File: config.mk
export PLATFORM = ihp-sg13g2
export DESIGN_NAME = ro_freq_counter
export DESIGN_NICKNAME = d
export VERILOG_FILES = /design/src/rtl/ro_meas_pkg.sv /design/src/rtl/sync_rise_detect.sv /design/src/rtl/ro_freq_counter.sv
export SDC_FILE = /design/constraint.sdc
export NUM_CORES = 1
export LEC_CHECK = 0
export BUFFER_PORTS_ARGS = -buffer_cell sg13g2_buf_2
export CAP_MARGIN = 20
export CORE_ASPECT_RATIO = 0.9
export CORE_MARGIN = 18
export CORE_UTILIZATION = 29
export CTS_BUF_LIST = sg13g2_buf_4
export DETAILED_ROUTE_END_ITERATION = 6
export GPL_ROUTABILITY_DRIVEN = 1
export PLACE_DENSITY = 0.43
export REMOVE_ABC_BUFFERS = 1
export SLEW_MARGIN = 20
export SYNTH_ARGS = -nofsm -noshare
export SYNTH_HDL_FRONTEND = slang
export SYNTH_HIERARCHICAL = 1
export SYNTH_SLANG_ARGS = --single-unit
File: constraint.sdc
create_clock -name clk -period 1.9 [get_ports clk]
set_clock_uncertainty 0.15 [all_clocks]
set_input_delay 0.475 -clock clk [delete_from_list [all_inputs] [get_ports clk]]
set_output_delay 0.475 -clock clk [all_outputs]
set_load 0.01 [all_outputs]
File: src/rtl/ro_meas_pkg.sv
// ----------------------------------------------------------------------------
// ro_meas_pkg
// Shared definitions for the ring-oscillator measurement blocks.
//   - meas_state_t : measurement FSM state encoding
//   - DEF_*        : default widths / settle length
//   - cnt_w()      : width needed to hold a down-counter loaded with n-1
// ----------------------------------------------------------------------------
package ro_meas_pkg;

    typedef enum logic [1:0] {
        ST_IDLE    = 2'd0,
        ST_SETTLE  = 2'd1,
        ST_MEASURE = 2'd2,
        ST_DONE    = 2'd3
    } meas_state_t;

    localparam int DEF_COUNT_W       = 16;
    localparam int DEF_GATE_W        = 16;
    localparam int DEF_SETTLE_CYCLES = 8;

    // Width of a counter that must hold values 0 .. n-1 (at least 1 bit).
    function automatic int cnt_w(input int n);
        if (n <= 2) begin
            return 1;
        end
        return $clog2(n);
    endfunction

endpackage

File: src/rtl/sync_rise_detect.sv
// ----------------------------------------------------------------------------
// sync_rise_detect
// Brings an asynchronous level into the clk domain through two flops and
// emits a one-cycle pulse on each synchronized rising transition.
//   clk      : in  1  sampling clock
//   rst_n    : in  1  asynchronous active-low reset (all flops clear to 0)
//   async_in : in  1  asynchronous input level
//   rise     : out 1  one-cycle pulse, 2-3 clk cycles after async_in rises
// Inputs toggling faster than clk/2 alias; nothing here detects that.
// ----------------------------------------------------------------------------
module sync_rise_detect (
    input  logic clk,
    input  logic rst_n,
    input  logic async_in,
    output logic rise
);

    logic sync_1;
    logic sync_2;
    logic history;

    always_ff @(posedge clk or negedge rst_n) begin
        if (!rst_n) begin
            sync_1  <= 1'b0;
            sync_2  <= 1'b0;
            history <= 1'b0;
        end else begin
            sync_1  <= async_in;
            sync_2  <= sync_1;
            history <= sync_2;
        end
    end

    // sync_1 may be metastable; only sync_2 and history feed logic.
    assign rise = sync_2 & ~history;

endmodule

File: src/rtl/ro_freq_counter.sv
// ----------------------------------------------------------------------------
// ro_freq_counter
// Measures a ring oscillator against clk: enable the oscillator, let it
// settle for SETTLE_CYCLES, count its synchronized rising edges over a
// gate window of gate_len clk cycles, then disable it and report.
//
// Parameters:
//   COUNT_W       : width of the edge count result
//   GATE_W        : width of gate_len
//   SETTLE_CYCLES : clk cycles the oscillator runs before counting (>= 1)
// Ports:
//   clk       : in  1        system clock
//   rst_n     : in  1        asynchronous active-low reset
//   start     : in  1        level-sampled request, honoured only in IDLE
//   abort     : in  1        cancel during SETTLE/MEASURE (no done pulse)
//   gate_len  : in  GATE_W   window length, captured on accepted start
//   ro_clk    : in  1        oscillator output, asynchronous to clk
//   ro_en     : out 1        oscillator enable (SETTLE, MEASURE)
//   busy      : out 1        high in SETTLE and MEASURE
//   done      : out 1        one-cycle pulse when count/overflow are new
//   count     : out COUNT_W  last completed result, held until next done
//   overflow  : out 1        last result saturated
//   dbg_state : out 2        current FSM state (meas_state_t encoding)
//
// Request/response: start is a level, accepted on any cycle where the FSM
// is IDLE and start=1; there is no ready signal, busy says a request would be
// ignored. Each accepted start ends in exactly one of: a done pulse (result
// registers updated in that same cycle), an abort, or a reset.
// ----------------------------------------------------------------------------
module ro_freq_counter
    import ro_meas_pkg::*;
#(
    parameter int COUNT_W       = DEF_COUNT_W,
    parameter int GATE_W        = DEF_GATE_W,
    parameter int SETTLE_CYCLES = DEF_SETTLE_CYCLES
) (
    input  logic               clk,
    input  logic               rst_n,
    input  logic               start,
    input  logic               abort,
    input  logic [GATE_W-1:0]  gate_len,
    input  logic               ro_clk,
    output logic               ro_en,
    output logic               busy,
    output logic               done,
    output logic [COUNT_W-1:0] count,
    output logic               overflow,
    output logic [1:0]         dbg_state
);

    localparam int                    SETTLE_W    = cnt_w(SETTLE_CYCLES);
    localparam logic [SETTLE_W-1:0]   SETTLE_LOAD = SETTLE_W'(SETTLE_CYCLES - 1);
    localparam logic [COUNT_W-1:0]    COUNT_MAX   = '1;

    meas_state_t         state;
    meas_state_t         state_next;

    logic [SETTLE_W-1:0] settle_cnt;
    logic [GATE_W-1:0]   gate_cap;
    logic [GATE_W-1:0]   gate_cnt;
    logic [COUNT_W-1:0]  acc;
    logic                acc_ovf;
    logic [COUNT_W-1:0]  acc_next;
    logic                acc_ovf_next;

    logic                edge_p;
    logic                accept;
    logic                load_gate;
    logic                result_ld;

    // ------------------------------------------------------------------
    // Oscillator edge detection
    // ------------------------------------------------------------------
    sync_rise_detect u_sync (
        .clk      (clk),
        .rst_n    (rst_n),
        .async_in (ro_clk),
        .rise     (edge_p)
    );

    // ------------------------------------------------------------------
    // FSM: state register
    // ------------------------------------------------------------------
    always_ff @(posedge clk or negedge rst_n) begin
        if (!rst_n) begin
            state <= ST_IDLE;
        end else begin
            state <= state_next;
        end
    end

    // ------------------------------------------------------------------
    // FSM: next state and control strobes
    // ------------------------------------------------------------------
    always_comb begin
        state_next = state;
        accept     = 1'b0;
        load_gate  = 1'b0;
        result_ld  = 1'b0;
        case (state)
            ST_IDLE: begin
                if (start) begin
                    accept     = 1'b1;
                    state_next = ST_SETTLE;
                end
            end
            ST_SETTLE: begin
                if (abort) begin
                    state_next = ST_IDLE;
                end else if (settle_cnt == '0) begin
                    if (gate_cap == '0) begin
                        // Empty window: report the freshly cleared accumulator.
                        result_ld  = 1'b1;
                        state_next = ST_DONE;
                    end else begin
                        load_gate  = 1'b1;
                        state_next = ST_MEASURE;
                    end
                end
            end
            ST_MEASURE: begin
                // abort wins over gate expiry in the same cycle.
                if (abort) begin
                    state_next = ST_IDLE;
                end else if (gate_cnt == GATE_W'(1)) begin
                    result_ld  = 1'b1;
                    state_next = ST_DONE;
                end
            end
            ST_DONE: begin
                state_next = ST_IDLE;
            end
            default: begin
                state_next = ST_IDLE;
            end
        endcase
    end

    // ------------------------------------------------------------------
    // Saturating accumulator. The value including this cycle's edge is
    // what gets reported, so the last MEASURE cycle's edge is counted.
    // ------------------------------------------------------------------
    always_comb begin
        acc_next     = acc;
        acc_ovf_next = acc_ovf;
        if ((state == ST_MEASURE) && edge_p) begin
            if (acc == COUNT_MAX) begin
                acc_ovf_next = 1'b1;
            end else begin
                acc_next = acc + COUNT_W'(1);
            end
        end
    end

    // ------------------------------------------------------------------
    // Counters and accumulator
    // ------------------------------------------------------------------
    always_ff @(posedge clk or negedge rst_n) begin
        if (!rst_n) begin
            settle_cnt <= '0;
            gate_cap   <= '0;
            gate_cnt   <= '0;
            acc        <= '0;
            acc_ovf    <= 1'b0;
        end else if (accept) begin
            settle_cnt <= SETTLE_LOAD;
            gate_cap   <= gate_len;
            acc        <= '0;
            acc_ovf    <= 1'b0;
        end else begin
            if ((state == ST_SETTLE) && (settle_cnt != '0)) begin
                settle_cnt <= settle_cnt - SETTLE_W'(1);
            end
            if (load_gate) begin
                gate_cnt <= gate_cap;
            end else if (state == ST_MEASURE) begin
                gate_cnt <= gate_cnt - GATE_W'(1);
            end
            acc     <= acc_next;
            acc_ovf <= acc_ovf_next;
        end
    end

    // ------------------------------------------------------------------
    // Result registers: loaded on entry to DONE so they are valid in the
    // cycle done is high; untouched by abort.
    // ------------------------------------------------------------------
    always_ff @(posedge clk or negedge rst_n) begin
        if (!rst_n) begin
            count    <= '0;
            overflow <= 1'b0;
        end else if (result_ld) begin
            count    <= acc_next;
            overflow <= acc_ovf_next;
        end
    end

    // ------------------------------------------------------------------
    // Outputs decoded from the state register (async reset clears them)
    // ------------------------------------------------------------------
    assign busy      = (state == ST_SETTLE) || (state == ST_MEASURE);
    assign ro_en     = busy;
    assign done      = (state == ST_DONE);
    assign dbg_state = state;

endmodule

File: ihp-sg13g2_excerpts/config.mk
# From ihp-sg13g2/config.mk (excerpt)
# A value set with ?= is a default, which the design's own settings replace.
export DONT_USE_CELLS += \
sg13g2_lgcp_1 \
sg13g2_sighold \
sg13g2_slgcp_1 \
sg13g2_dfrbp_2
export IO_PLACER_V ?= Metal2
export IO_PLACER_H ?= Metal3
export CORE_MARGIN ?= 17.5
export PLACE_DENSITY ?= 0.65
export MIN_ROUTING_LAYER    ?= Metal2
export MAX_ROUTING_LAYER    ?= Metal5
File: ihp-sg13g2_excerpts/tech.lef
# From ihp-sg13g2/lef/sg13g2_tech.lef (excerpt)
LAYER Metal2
  TYPE ROUTING ;
  DIRECTION VERTICAL ;
  PITCH 0.48 ;
  WIDTH 0.20 ;
END Metal2
LAYER Metal3
  TYPE ROUTING ;
  DIRECTION HORIZONTAL ;
  PITCH 0.42 ;
  WIDTH 0.20 ;
END Metal3
LAYER Metal4
  TYPE ROUTING ;
  DIRECTION VERTICAL ;
  PITCH 0.48 ;
  WIDTH 0.20 ;
END Metal4
LAYER Metal5
  TYPE ROUTING ;
  DIRECTION HORIZONTAL ;
  PITCH 0.42 ;
  WIDTH 0.20 ;
END Metal5
# From ihp-sg13g2/lef/sg13g2_stdcell.lef (excerpt)
SITE CoreSite
  CLASS CORE ;
  SIZE 0.48 BY 3.78 ;
END CoreSite
File: ihp-sg13g2_excerpts/setRC.tcl
# From ihp-sg13g2/setRC.tcl (excerpt)
# Resistance in kohm and capacitance in pF, per um of wire. Final timing uses extracted values instead.
set_layer_rc -layer Metal2 -resistance 2.53519E-03 -capacitance 1.69121E-04
set_layer_rc -layer Metal3 -resistance 1.54329E-03 -capacitance 1.82832E-04
set_layer_rc -layer Metal4 -resistance 6.31424E-04 -capacitance 1.66454E-04
set_layer_rc -layer Metal5 -resistance 6.84051E-04 -capacitance 8.57431E-05
set_wire_rc -signal -resistance 2.07259E-03 -capacitance 1.73072E-04
set_wire_rc -clock -resistance 2.48603E-03 -capacitance 1.44812E-04
File: ihp-sg13g2_excerpts/cells.lib
/* An excerpt, not the whole library; the values are those that the flow read. Cells: for some kinds
   of gate, the type with the most total area after synthesis of the first run. It also covers part
   of the worst setup path after synthesis of the first run. Some of that path's arcs have their
   delay table, in full. Of an arc's conditions, only those that set its delay on the path are kept.
   The other tables are samples, cut to their first index points. Everything else is left out. */
/* ihp-sg13g2/lib/sg13g2_stdcell_typ_1p20V_25C.lib */
library (sg13g2_stdcell_typ_1p20V_25C) {
  delay_model : table_lookup;
  capacitive_load_unit (1,pf);
  leakage_power_unit : "1pW";
  time_unit : "1ns";
  voltage_unit : "1V";
  nom_temperature : 25;
  nom_voltage : 1.2;
  operating_conditions (sg13g2_stdcell_typ_1p20V_25C) {
    process : 1;
    temperature : 25;
    voltage : 1.2;
  }
  lu_table_template (TIMING_DELAY_7x7ds1) {
    variable_1 : input_net_transition;
    variable_2 : total_output_net_capacitance;
  }
  power_lut_template (passive_POWER_7x1ds1) {
    variable_1 : input_transition_time;
  }
  cell (sg13g2_a21oi_1) {
    area : 9.072;
    cell_leakage_power : 114.477;
    pin (Y) {
      direction : "output";
      function : "!((A1*A2)+B1)";
    }
    pin (A1) {
      direction : "input";
      capacitance : 0.00301392;
    }
    pin (A2) {
      direction : "input";
      capacitance : 0.00304949;
    }
    pin (B1) {
      direction : "input";
      capacitance : 0.00287829;
    }
  }
  cell (sg13g2_dfrbpq_1) {
    area : 48.9888;
    cell_leakage_power : 510.516;
    pin (Q) {
      direction : "output";
      function : "IQ";
    }
    pin (CLK) {
      direction : "input";
      capacitance : 0.00276968;
      internal_power () {
        rise_power (passive_POWER_7x1ds1) {
          index_1 ("0.0186, 0.0966, 0.174");
          values ( \
            "0.0110468, 0.0106605, 0.0106869" \
          );
        }
      }
    }
    pin (D) {
      direction : "input";
      capacitance : 0.00141962;
    }
    pin (RESET_B) {
      direction : "input";
      capacitance : 0.00508666;
    }
    ff (IQ,IQN) {
      clear : "RESET_B'";
      clocked_on : "CLK";
      next_state : "D";
    }
  }
  cell (sg13g2_mux2_1) {
    area : 18.144;
    cell_leakage_power : 246.339;
    pin (X) {
      direction : "output";
      function : "(!S*A0)+(S*A1)";
      timing () {
        related_pin : "S";
        timing_sense : negative_unate;
        timing_type : combinational;
        when : "(A0 * !A1)";
        cell_fall (TIMING_DELAY_7x7ds1) {
          index_1 ("0.0186, 0.0966, 0.174, 0.3294, 0.6408, 1.263, 2.5074");
          index_2 ("0.001, 0.0234, 0.039, 0.0648, 0.108, 0.18, 0.3");
          values ( \
            "0.138607, 0.204684, 0.240811, 0.299048, 0.395457, 0.555442, 0.821987", \
            "0.171992, 0.237997, 0.274246, 0.332492, 0.428918, 0.58914, 0.855724", \
            "0.193266, 0.259153, 0.295551, 0.353757, 0.450214, 0.610351, 0.876965", \
            "0.223782, 0.289763, 0.326061, 0.384371, 0.480781, 0.640974, 0.90745", \
            "0.268417, 0.334422, 0.370815, 0.429111, 0.525507, 0.685743, 0.952196", \
            "0.330238, 0.396961, 0.433315, 0.491585, 0.588106, 0.748273, 1.01484", \
            "0.412935, 0.481315, 0.517845, 0.576458, 0.672935, 0.833431, 1.0999" \
          );
        }
      }
    }
    pin (A0) {
      direction : "input";
      capacitance : 0.00278055;
    }
    pin (A1) {
      direction : "input";
      capacitance : 0.00288461;
    }
    pin (S) {
      direction : "input";
      capacitance : 0.00505031;
    }
  }
  cell (sg13g2_nand2_1) {
    area : 7.2576;
    cell_leakage_power : 81.2456;
    pin (Y) {
      direction : "output";
      function : "!(A*B)";
    }
    pin (A) {
      direction : "input";
      capacitance : 0.00288593;
    }
    pin (B) {
      direction : "input";
      capacitance : 0.00297812;
    }
  }
  cell (sg13g2_nor4_1) {
    area : 10.8864;
    pin (Y) {
      direction : "output";
      function : "!(A+B+C+D)";
      timing () {
        related_pin : "A";
        timing_sense : negative_unate;
        timing_type : combinational;
        cell_rise (TIMING_DELAY_7x7ds1) {
          index_1 ("0.0186, 0.0966, 0.174, 0.3294, 0.6408, 1.263, 2.5074");
          index_2 ("0.001, 0.0234, 0.039, 0.0648, 0.108, 0.18, 0.3");
          values ( \
            "0.11587, 0.382602, 0.56597, 0.868755, 1.37557, 2.22015, 3.62772", \
            "0.141161, 0.408673, 0.592505, 0.895954, 1.40331, 2.24826, 3.6561", \
            "0.158012, 0.427982, 0.612178, 0.915749, 1.42368, 2.26837, 3.67606", \
            "0.18102, 0.462158, 0.646941, 0.950795, 1.46273, 2.30383, 3.71338", \
            "0.208862, 0.519243, 0.710474, 1.01744, 1.52613, 2.37165, 3.78028", \
            "0.236476, 0.607658, 0.814623, 1.13724, 1.65633, 2.50466, 3.91235", \
            "0.267911, 0.735866, 0.97832, 1.33281, 1.88841, 2.76148, 4.1777" \
          );
        }
      }
    }
    pin (A) {
      direction : "input";
      capacitance : 0.00298675;
    }
    pin (B) {
      direction : "input";
      capacitance : 0.003003;
    }
    pin (C) {
      direction : "input";
      capacitance : 0.00297233;
    }
    pin (D) {
      direction : "input";
      capacitance : 0.00283259;
    }
  }
  cell (sg13g2_o21ai_1) {
    area : 9.072;
    cell_leakage_power : 126.64;
    pin (Y) {
      direction : "output";
      function : "!((A1+A2)*B1)";
      timing () {
        related_pin : "A2";
        timing_sense : negative_unate;
        timing_type : combinational;
        cell_rise (TIMING_DELAY_7x7ds1) {
          index_1 ("0.0186, 0.0966, 0.174, 0.3294, 0.6408, 1.263, 2.5074");
          index_2 ("0.001, 0.0234, 0.039, 0.0648, 0.108, 0.18, 0.3");
          values ( \
            "0.0584838, 0.216364, 0.323736, 0.501108, 0.797254, 1.29094, 2.11355", \
            "0.0878974, 0.251992, 0.359716, 0.537206, 0.834034, 1.32767, 2.1505", \
            "0.108542, 0.286795, 0.394957, 0.572486, 0.869307, 1.3633, 2.186", \
            "0.138326, 0.351492, 0.466028, 0.646014, 0.942668, 1.43697, 2.25916", \
            "0.182284, 0.454787, 0.590403, 0.787454, 1.09313, 1.58775, 2.4096", \
            "0.246029, 0.602823, 0.773941, 1.01491, 1.36082, 1.8818, 2.7062", \
            "0.341258, 0.812032, 1.03885, 1.34698, 1.78162, 2.39048, 3.28783" \
          );
        }
      }
    }
    pin (A1) {
      direction : "input";
      capacitance : 0.00337155;
    }
    pin (A2) {
      direction : "input";
      capacitance : 0.0033406;
    }
    pin (B1) {
      direction : "input";
      capacitance : 0.00320963;
    }
  }
}
Use of the excerpt's cells after synthesis of the first run
{"cell_type": "dfrbpq_1", "n": 74, "total_area_um2": 3625.2}
{"cell_type": "mux2_1", "n": 27, "total_area_um2": 489.9}
{"cell_type": "o21ai_1", "n": 28, "total_area_um2": 254.0}
{"cell_type": "nand2_1", "n": 29, "total_area_um2": 210.5}
{"cell_type": "a21oi_1", "n": 22, "total_area_um2": 199.6}
{"cell_type": "nor4_1", "n": 4, "total_area_um2": 43.5}
{"cell_type": "types not in the excerpt (26)", "n": 155, "total_area_um2": 1712.6}
{"cell_type": "total", "n": 339, "total_area_um2": 6535.2}

Worst setup path after synthesis of the first run, arc by arc
No wires, ideal clock.
{"block": "synth_path_start", "path_kind": "in2reg", "port_arrival_ns": 0.4750}
{"cell_type": "nor4_1", "pins": "A -> Y", "edges": "fall -> rise", "input_transition_ns": 0.0000, "fanout": 1, "load_cap_pF": 0.0031, "arc_delay_ns": 0.1348, "out_arrival_ns": 0.6098}
{"cell_type": "nand3_1", "pins": "C -> Y", "edges": "rise -> fall", "input_transition_ns": 0.1167, "fanout": 2, "load_cap_pF": 0.0064, "arc_delay_ns": 0.1221, "out_arrival_ns": 0.7319}
{"cell_type": "o21ai_1", "pins": "A2 -> Y", "edges": "fall -> rise", "input_transition_ns": 0.0888, "fanout": 1, "load_cap_pF": 0.0087, "arc_delay_ns": 0.1412, "out_arrival_ns": 0.8731}
{"cell_type": "buf_8", "pins": "A -> X", "edges": "rise -> rise", "input_transition_ns": 0.1284, "fanout": 8, "load_cap_pF": 0.0530, "arc_delay_ns": 0.1246, "out_arrival_ns": 0.9978}
{"cell_type": "buf_16", "pins": "A -> X", "edges": "rise -> rise", "input_transition_ns": 0.0438, "fanout": 10, "load_cap_pF": 0.0510, "arc_delay_ns": 0.0781, "out_arrival_ns": 1.0758}
{"cell_type": "mux2_1", "pins": "S -> X", "edges": "rise -> fall", "input_transition_ns": 0.0277, "fanout": 1, "load_cap_pF": 0.0014, "arc_delay_ns": 0.1438, "out_arrival_ns": 1.2196}
{"block": "synth_path_end", "arrival_ns": 1.2196, "required_time_ns": 1.6278, "slack_ns": 0.4082}

==> metrics.cfg, run 1 <==
[outcome]
status=finished with violations
violations=max-fanout violations

[die]
tap_cells=0
dieArea_mm2=0.0347
rows=37
die_y_um=178
pin_count=43
start_util_pct=29.6
core_mm2=0.0221
die_w_um=194

[pwr]
power.switching_w=0.000710
combPwrFrac_pct=10.0
power_density_mw_per_mm2=504
p_seq_share_pct=70.8
p_leak_nw=951
p_int_w=0.00296
pwr-share-clk_pct=19.2
swShare_pct=19.3
ir_drop_mv=2.79

[layout]
fin_cells=427
fin_area_mm2=0.00730
nets=444
syn_to_final_growth_pct=11.6
drive_gt1_share_pct=19.9
n_fill_cell=1453
multi_input_area_mm2=0.00260
fin_util_pct=33.0
antennaDiodeCount=0
seqCellArea_mm2=0.00363

[synthesis]
syn_area_per_cell_um2=19.3
synth_top_area_share_pct=55.5
yosys-top-cells-area=dfrbpq_1, mux2_1, o21ai_1
synth_area_mm2=0.00654
ys_types=32
synth-seq-cells=74
synth_cells=339
yosysWarningCount=4
ys_dominant_reg_cell=dfrbpq_1
ys_seq_area_share_pct=55.5
synth_largest_area_cell=dfrbpq_1

[timing]
period_share_pct=88.0
drv_fanout=1
finalHoldViolations=0
max_slew_margin_pct=86.7
fin_tns_setup_ps=0
slew_violations=0
max_freq_mhz=598
setup_violations=0
final.min_clock_period_ps=1670
hold_slack_ps=42.9
rsz0062_at_grt=false
worstMarginPinSlew_ps=333

[hold_path]
hold_path_class=flop to flop

[setup_path]
required_ps=1270
crit_buf_inv=3
critPathTopFamily=buffers and inverters
path_cells=inv_2 > buf_1 > nor2_1 > or2_1 > buf_2
cp_max_fo=6
critical_path_class=flop to output port
max_stage_delay_ps=260
slowest_stage=dfrbpq_1
start_kind=flop
end_kind=output port
arrival_ps=1050

[global_routing]
overflow=0
grtUsageTotal_pct=4.84
grt_max_degree=17
grt_pass1_vias=2890
grt_pass1_wl_mm=18.6
antenna_found_initial=0

[routing]
routed_wl_mm=11.7
wl_metal2_mm=5.62
drc=0
ant_nets=0
first_pass_iters=4
drt_first_iter_violations=64
wl_metal3_mm=6.04
wl_per_cell_um=27.4
num_vias=2529
viasPerCell=5.92
routed-wl-metal4_um=34

[clock_tree]
cts.clk_slew.worst_paths_ps=40
cts_sinks=74
numCtsBuffers=17
cts_hold_buf=0
clk_latency_ps=290
ctsResizeCount=0
postCtsSetupBuffers=0
cts_tree=done
htree_levels=4
cts_buffer_depth=2
cts_root_buf=buf_4

[job]
maxCapViolations=0

[placement]
dpl.hpwl_mm=8.95
gp_congestion=0.463
dpl.cell_count=404
port_buffers=42
dpl-instance-area_mm2=0.00702

[stage by stage]
stage / worst slack [ps] / total power, W
after floorplan: -106 / 0.00285
after global placement: 110 / 0.00300
after detailed placement: 94.4 / 0.00300
after CTS: 183 / 0.00371
after global routing: 77.7 / 0.00385
final: 229 / 0.00367
[final cells by class]
cell class / instances / share of cell area [%]
sequential: 74 / 49.7
multi-input combinational: 233 / 35.7
timing repair buffer: 81 / 9.57
clock buffer: 17 / 3.38
inverter: 16 / 1.22
clock inverter: 6 / 0.448
[power by group through the flow]
stage	logic (W)	clock network, W	registers [W]
final	0.000367	0.000705	0.00260
after CTS	0.000372	0.000738	0.00260
after global routing	0.000421	0.000801	0.00263
after detailed placement	0.000370	0	0.00263
after floorplan	0.000264	0	0.00258
after global placement	0.000369	0	0.00263
[cells by family after synthesis]
kind of cell / synth area share, %
simple gates: 19.7
flops: 55.5
compound gates: 7.94
mux: 9.94
buf+inv: 4.69
xor+xnor: 2.22
[synthesized netlist by cell type (2+ instances only)]
cell and n:
dfrbpq_1 74, nand4_1 7, or2_1 8, buf_8 2, inv_1 15, nor3_2 2, buf_1 8, and2_1 6
a21oi_1 22, nor2_1 19, or3_1 5, nand2b_1 6, nand3b_1 3, nor4_1 4, xnor2_1 10, o21ai_1 28
nor2b_1 11, nor4_2 8, nand3_1 15, buf_4 4, mux2_1 27, mux2_2 8, a22oi_1 6, nand2_1 29
nor3_1 5
[flip-flops by register name (all words and copies together) (netlist names)]
| signal | cells |
|---|---|
| acc | 16 |
| count | 16 |
| gate_cap | 16 |
| gate_cnt | 16 |
| settle_cnt | 3 |
| dbg_state | 2 |
| acc_ovf | 1 |
| overflow | 1 |
| u_sync/history | 1 |
| u_sync/sync_1 | 1 |
| u_sync/sync_2 | 1 |
[layout by cell type, fill, tap and decap left out, drive strengths merged, types with 9 or more instances in the layout]
| master | count |
|---|---|
| a21oi | 22 |
| mux2 | 35 |
| nor4 | 12 |
| nand2 | 29 |
| buf | 98 |
| o21ai | 28 |
| or2 | 9 |
| inv | 22 |
| dfrbpq | 74 |
| nor2 | 19 |
| xnor2 | 10 |
| nand3 | 15 |
| nor2b | 12 |
[final timing paths]
check	start	endpoint	slack, ps	depth (start not counted)
setup / recovery	dbg_state[0]	busy	230	5
hold / removal	u_sync/sync_1	u_sync/sync_2	40	0
setup reg to reg	gate_cnt[8]	count[15]	300	6
hold reg to reg	u_sync/sync_1	u_sync/sync_2	40	0
max in group asynchronous	rst_n	acc[6]	790	3
min in group asynchronous	rst_n	gate_cnt[9]	280	1
[per-layer routing]
metal   share of wire (%)  up-vias  GRT usage (%)
Metal1                  -     1414              -
Metal2                 48     1107           10.4
Metal3                 52        8           9.03
Metal4               0.29        0              0
Metal5                  0        -              0
Power figures use the tool's default switching activity.
==> run 2, diff against run 1 <==
--- a/config.mk
+++ b/config.mk
@@ -14,7 +14,6 @@
 export DETAILED_ROUTE_END_ITERATION = 6
 export GPL_ROUTABILITY_DRIVEN = 1
 export PLACE_DENSITY = 0.43
-export REMOVE_ABC_BUFFERS = 1
 export SLEW_MARGIN = 20
 export SYNTH_ARGS = -nofsm -noshare
 export SYNTH_HDL_FRONTEND = slang
==> metrics.cfg, run 2 (same netlist as run 1, synthesis figures left out) <==
[timing]
worstMarginPinSlew_ps=310  ; -23.2 ps
max_slew_margin_pct=87.6  ; +0.93 points
slew_violations=0  ; unchanged
max_freq_mhz=609  ; +1.8%
fin_ws_ps=259  ; +30.3 ps
finalHoldViolations=0  ; unchanged
drv_fanout=1  ; unchanged
fin_tns_setup_ps=0  ; unchanged
setup_violations=0  ; unchanged
final.min_clock_period_ps=1640  ; -30.3 ps
period_share_pct=86.4  ; -1.6 points
hold_slack_ps=49.5  ; +6.56 ps
rsz0062_at_grt=false

[synthesis]
syn-num-nets=360

[hold_path]
hold_path_class=flop to flop

[die]
start_util_pct=29.6  ; unchanged
die_y_um=178  ; unchanged
core_mm2=0.0221  ; unchanged
pin_count=43  ; unchanged
rows=37  ; unchanged
tap_cells=0  ; unchanged
dieArea_mm2=0.0347  ; unchanged
die_w_um=194  ; unchanged

[routing]
num_vias=2634  ; +4.2%
drc=0  ; unchanged
ant_nets=0  ; unchanged
drt_first_iter_violations=91  ; +42%
first_pass_iters=6  ; +2
wl_per_cell_um=27.0  ; -1.4%
wl_metal2_mm=5.42  ; -3.5%
wl_metal3_mm=5.97  ; -1.2%
routed_wl_mm=11.5  ; -1.7%
viasPerCell=6.18  ; +4.4%
routed-wl-metal4_um=109  ; +220%

[clock_tree]
clk_latency_ps=280  ; about the same
cts_tree=done
cts.clk_slew.worst_paths_ps=40  ; about the same
cts_hold_buf=0  ; unchanged
numCtsBuffers=17  ; unchanged
cts_sinks=74  ; unchanged
htree_levels=4  ; unchanged
ctsResizeCount=0  ; unchanged
cts_buffer_depth=2  ; unchanged
cts_root_buf=buf_4
postCtsSetupBuffers=0  ; unchanged

[global_routing]
overflow=0  ; unchanged
grt_pass1_vias=2802  ; -3.0%
grt_pass1_wl_mm=18.1  ; -2.9%
antenna_found_initial=0  ; unchanged
grtUsageTotal_pct=4.69  ; -0.15 points
grt_max_degree=17  ; unchanged

[layout]
mostFrequentLayoutCell=dfrbpq_1
drive_gt1_share_pct=21.1  ; +1.2 points
nets=443  ; -0.23%
antennaDiodeCount=0  ; unchanged
layout_common_cells=dfrbpq_1, buf_2, nand2_1
syn_to_final_growth_pct=11.9

[pwr]
p_leak_nw=954  ; +0.34%
ir_drop_mv=6.64  ; +140%
power_density_mw_per_mm2=502  ; -0.26%

[setup_path]
start_kind=flop
path_cells=inv_2 > buf_1 > nor2_1 > or2_1 > buf_2
slowest_stage=dfrbpq_1
cp_max_fo=6  ; unchanged
critPathTopFamily=buffers and inverters
arrival_ps=1020  ; -30 ps
max_stage_delay_ps=240  ; -20 ps
end_kind=output port
required_ps=1270  ; about the same
crit_buf_inv=3  ; unchanged
critical_path_class=flop to output port

[placement]
gp_congestion=0.461  ; -0.50%
post-place-ws_ps=82.7  ; -11.7 ps
dpl.hpwl_mm=8.93  ; -0.22%
port_buffers=42  ; unchanged

[outcome]
status=finished with violations
violations=max-fanout violations

[job]
maxCapViolations=0  ; unchanged

## run 2: cell types whose count changed in the layout (fill, tap and decap cells not counted)
cell	change
buf_1	-6
buf_2	+4
buf_8	+1
## run 2: layer usage
metal | part of all wire [%] | GRT usage [%] | vias to the layer above
Metal1 | - | - | 1409
Metal2 | 47 | 9.91 | 1201
Metal3 | 52 | 8.90 | 24
Metal4 | 0.95 | 0 | 0
Metal5 | 0 | 0 | -
## run 2: worst register-to-register path: stages (launching register included)
cell and delay (ps):
dfrbpq_1 210, nor4_2 190, nand4_1 230, or3_1 180, o21ai_1 70, buf_8 130
buf_2 150, mux2_2 200
## run 2: stage by stage
stage	utilization (%)	area [um^2]	cells	total power [W]
after floorplan	-	6540	339	0.00285
after global placement	31.8	7030	403	0.00300
after detailed placement	31.8	7030	403	0.00300
after CTS	33.1	7310	426	0.00370
after global routing	33.1	7310	426	0.00383
final	33.1	7310	426	0.00367
## run 2: power by group
group	total, W	internal (W)	switching [W]
Combinational	0.000374	0.000194	0.000180
Sequential	0.00260	0.00244	0.000165
Clock	0.000697	0.000335	0.000361
Total	0.00367	0.00297	0.000706
## run 2: path summary, 6_finish.rpt
check	start	end	slack [ps]	cells after the start
max in group asynchronous	rst_n	count[2]	870	3
max	dbg_state[0]	busy	260	5
min reg2reg	u_sync/sync_1	u_sync/sync_2	50	0
max reg2reg	gate_cap[8]	count[5]	270	7
min	u_sync/sync_1	u_sync/sync_2	50	0
min in group asynchronous	rst_n	gate_cnt[5]	300	1
## run 2: cell type report
cell class / count / area [um^2]
clock inverters: 6 / 32.7
fillers: 1437 / 14800
clock buffers: 17 / 247
flip-flops and latches: 74 / 3630
repair buffers: 80 / 715
multi-input cells: 233 / 2600
inverters: 16 / 88.9
==> run 3, diff against run 2 <==
--- a/config.mk
+++ b/config.mk
@@ -10,7 +10,7 @@
 export CORE_ASPECT_RATIO = 0.9
 export CORE_MARGIN = 18
 export CORE_UTILIZATION = 29
-export CTS_BUF_LIST = sg13g2_buf_4
+export CTS_BUF_LIST = sg13g2_buf_16
 export DETAILED_ROUTE_END_ITERATION = 6
 export GPL_ROUTABILITY_DRIVEN = 1
 export PLACE_DENSITY = 0.43
==> metrics.cfg, run 3 (same netlist as run 1, synthesis figures left out) <==
[global_routing]
grtUsageTotal_pct=4.72  ; +0.031 points
grt_max_degree=17  ; unchanged
antenna_found_initial=0  ; unchanged
overflow=0  ; unchanged
grt_pass1_wl_mm=18.2  ; +0.52%
grt_pass1_vias=2805  ; +0.11%

[timing]
period_share_pct=86.3  ; -0.11 points
worstMarginPinSlew_ps=317  ; +6.87 ps
final.min_clock_period_ps=1640  ; -2.12 ps
slew_violations=0  ; unchanged
hold_slack_ps=44.1  ; -5.43 ps
fin_tns_setup_ps=0  ; unchanged
max_slew_margin_pct=87.4  ; -0.27 points
setup_violations=0  ; unchanged
max_freq_mhz=610  ; +0.13%
finalHoldViolations=0  ; unchanged
drv_fanout=1  ; unchanged
rsz0062_at_grt=false

[layout]
fin_util_pct=35.5  ; +2.4 points
nets=443  ; unchanged
fin_cells=426  ; unchanged
mostFrequentLayoutCell=dfrbpq_1
antennaDiodeCount=0  ; unchanged
layout_common_cells=dfrbpq_1, buf_2, nand2_1
drive_gt1_share_pct=21.1  ; unchanged
fin_area_mm2=0.00784  ; +7.2%
syn_to_final_growth_pct=19.9

[clock_tree]
htree_levels=4  ; unchanged
cts_hold_buf=0  ; unchanged
numCtsBuffers=17  ; unchanged
ctsResizeCount=0  ; unchanged
cts.clk_slew.worst_paths_ps=20  ; -20 ps
postCtsSetupBuffers=0  ; unchanged
clk_latency_ps=210  ; -70 ps
cts_root_buf=buf_16
cts_tree=done
cts_buffer_depth=2  ; unchanged
cts_sinks=74  ; unchanged

[routing]
wl_per_cell_um=27.0  ; about the same
routed-wl-metal4_um=34  ; -69%
drt_first_iter_violations=101  ; +11%
routed_wl_mm=11.5  ; about the same
wl_metal3_mm=5.94  ; -0.50%
ant_nets=0  ; unchanged
first_pass_iters=5  ; -1
num_vias=2625  ; -0.34%
viasPerCell=6.16  ; -0.34%
drc=0  ; unchanged
wl_metal2_mm=5.52  ; +1.8%

[die]
tap_cells=0  ; unchanged
start_util_pct=29.6  ; unchanged
die_y_um=178  ; unchanged
pin_count=43  ; unchanged
dieArea_mm2=0.0347  ; unchanged
core_mm2=0.0221  ; unchanged
rows=37  ; unchanged
die_w_um=194  ; unchanged

[setup_path]
path_cells=nor4_2 > nand4_1 > or3_1 > o21ai_1 > buf_8 > buf_2 > mux2_2
arrival_ps=1580  ; +560 ps
crit_buf_inv=2  ; -1
max_stage_delay_ps=250  ; about the same
slowest_stage=nand4_1
required_ps=1840  ; +570 ps
end_kind=flop
start_kind=flop
critPathTopFamily=simple AND/OR/NAND/NOR gates
cp_max_fo=8  ; +2
critical_path_class=flop to flop

[pwr]
p_leak_nw=939  ; -1.6%
ir_drop_mv=9.11  ; +37%
power_density_mw_per_mm2=613  ; +22%

[job]
maxCapViolations=0  ; unchanged

[placement]
dpl.hpwl_mm=8.93  ; unchanged
gp_congestion=0.461  ; unchanged
dpl.cell_count=403  ; unchanged
dpl-instance-area_mm2=0.00703  ; unchanged
port_buffers=42  ; unchanged

[outcome]
status=finished with violations
violations=max-fanout violations

[hold_path]
hold_path_class=flop to flop

[synthesis]
syn-num-nets=360  ; unchanged

run 3: cell count changes in the layout (fill, tap and decap cells not counted):
| cell | before | now |
|---|---|---|
| buf_4 | 19 | 2 |
| buf_16 | 0 | 17 |
run 3: layout make-up:
| type | count | area, um^2 |
|---|---|---|
| inverters | 16 | 88.9 |
| flip-flops and latches | 74 | 3630 |
| multi-input cells | 233 | 2600 |
| clock buffers | 17 | 771 |
| clock inverters | 6 | 32.7 |
| fillers | 1400 | 14300 |
| repair buffers | 80 | 715 |
run 3: per-layer routing:
metal / part of all wire, % / global-route usage [%] / vias up
Metal1: - / - / 1408
Metal2: 48 / 10.0 / 1201
Metal3: 52 / 8.92 / 16
Metal4: 0.30 / 0 / 0
Metal5: 0 / 0 / -
run 3: worst register-to-register path: stages, from the launching register on:
cell and delay (ps):
dfrbpq_1 200, nor4_2 190, nand4_1 250, or3_1 190, o21ai_1 70, buf_8 130
buf_2 150, mux2_2 200
run 3: path summary, 6_finish.rpt:
kind,from,end,slack (ps),cells past startpoint
worst max-delay path,gate_cap[8],count[5],260,7
worst min-delay path,u_sync/sync_1,u_sync/sync_2,40,0
worst max register to register,gate_cap[8],count[5],260,7
worst min register to register,u_sync/sync_1,u_sync/sync_2,40,0
max in group asynchronous,rst_n,acc[7],790,3
min in group asynchronous,rst_n,gate_cnt[5],370,1
run 3: stage by stage:
stage / total power, W / setup WS [ps]
finish: 0.00481 / 261
global route: 0.00498 / 142
CTS: 0.00484 / 250
detailed placement: 0.00300 / 82.7
global placement: 0.00300 / 104
floorplan: 0.00285 / 408
run 3: power breakdown:
part / internal [W] / switching (W)
clock network: 0.00130 / 0.000522
registers: 0.00245 / 0.000165
logic: 0.000194 / 0.000180
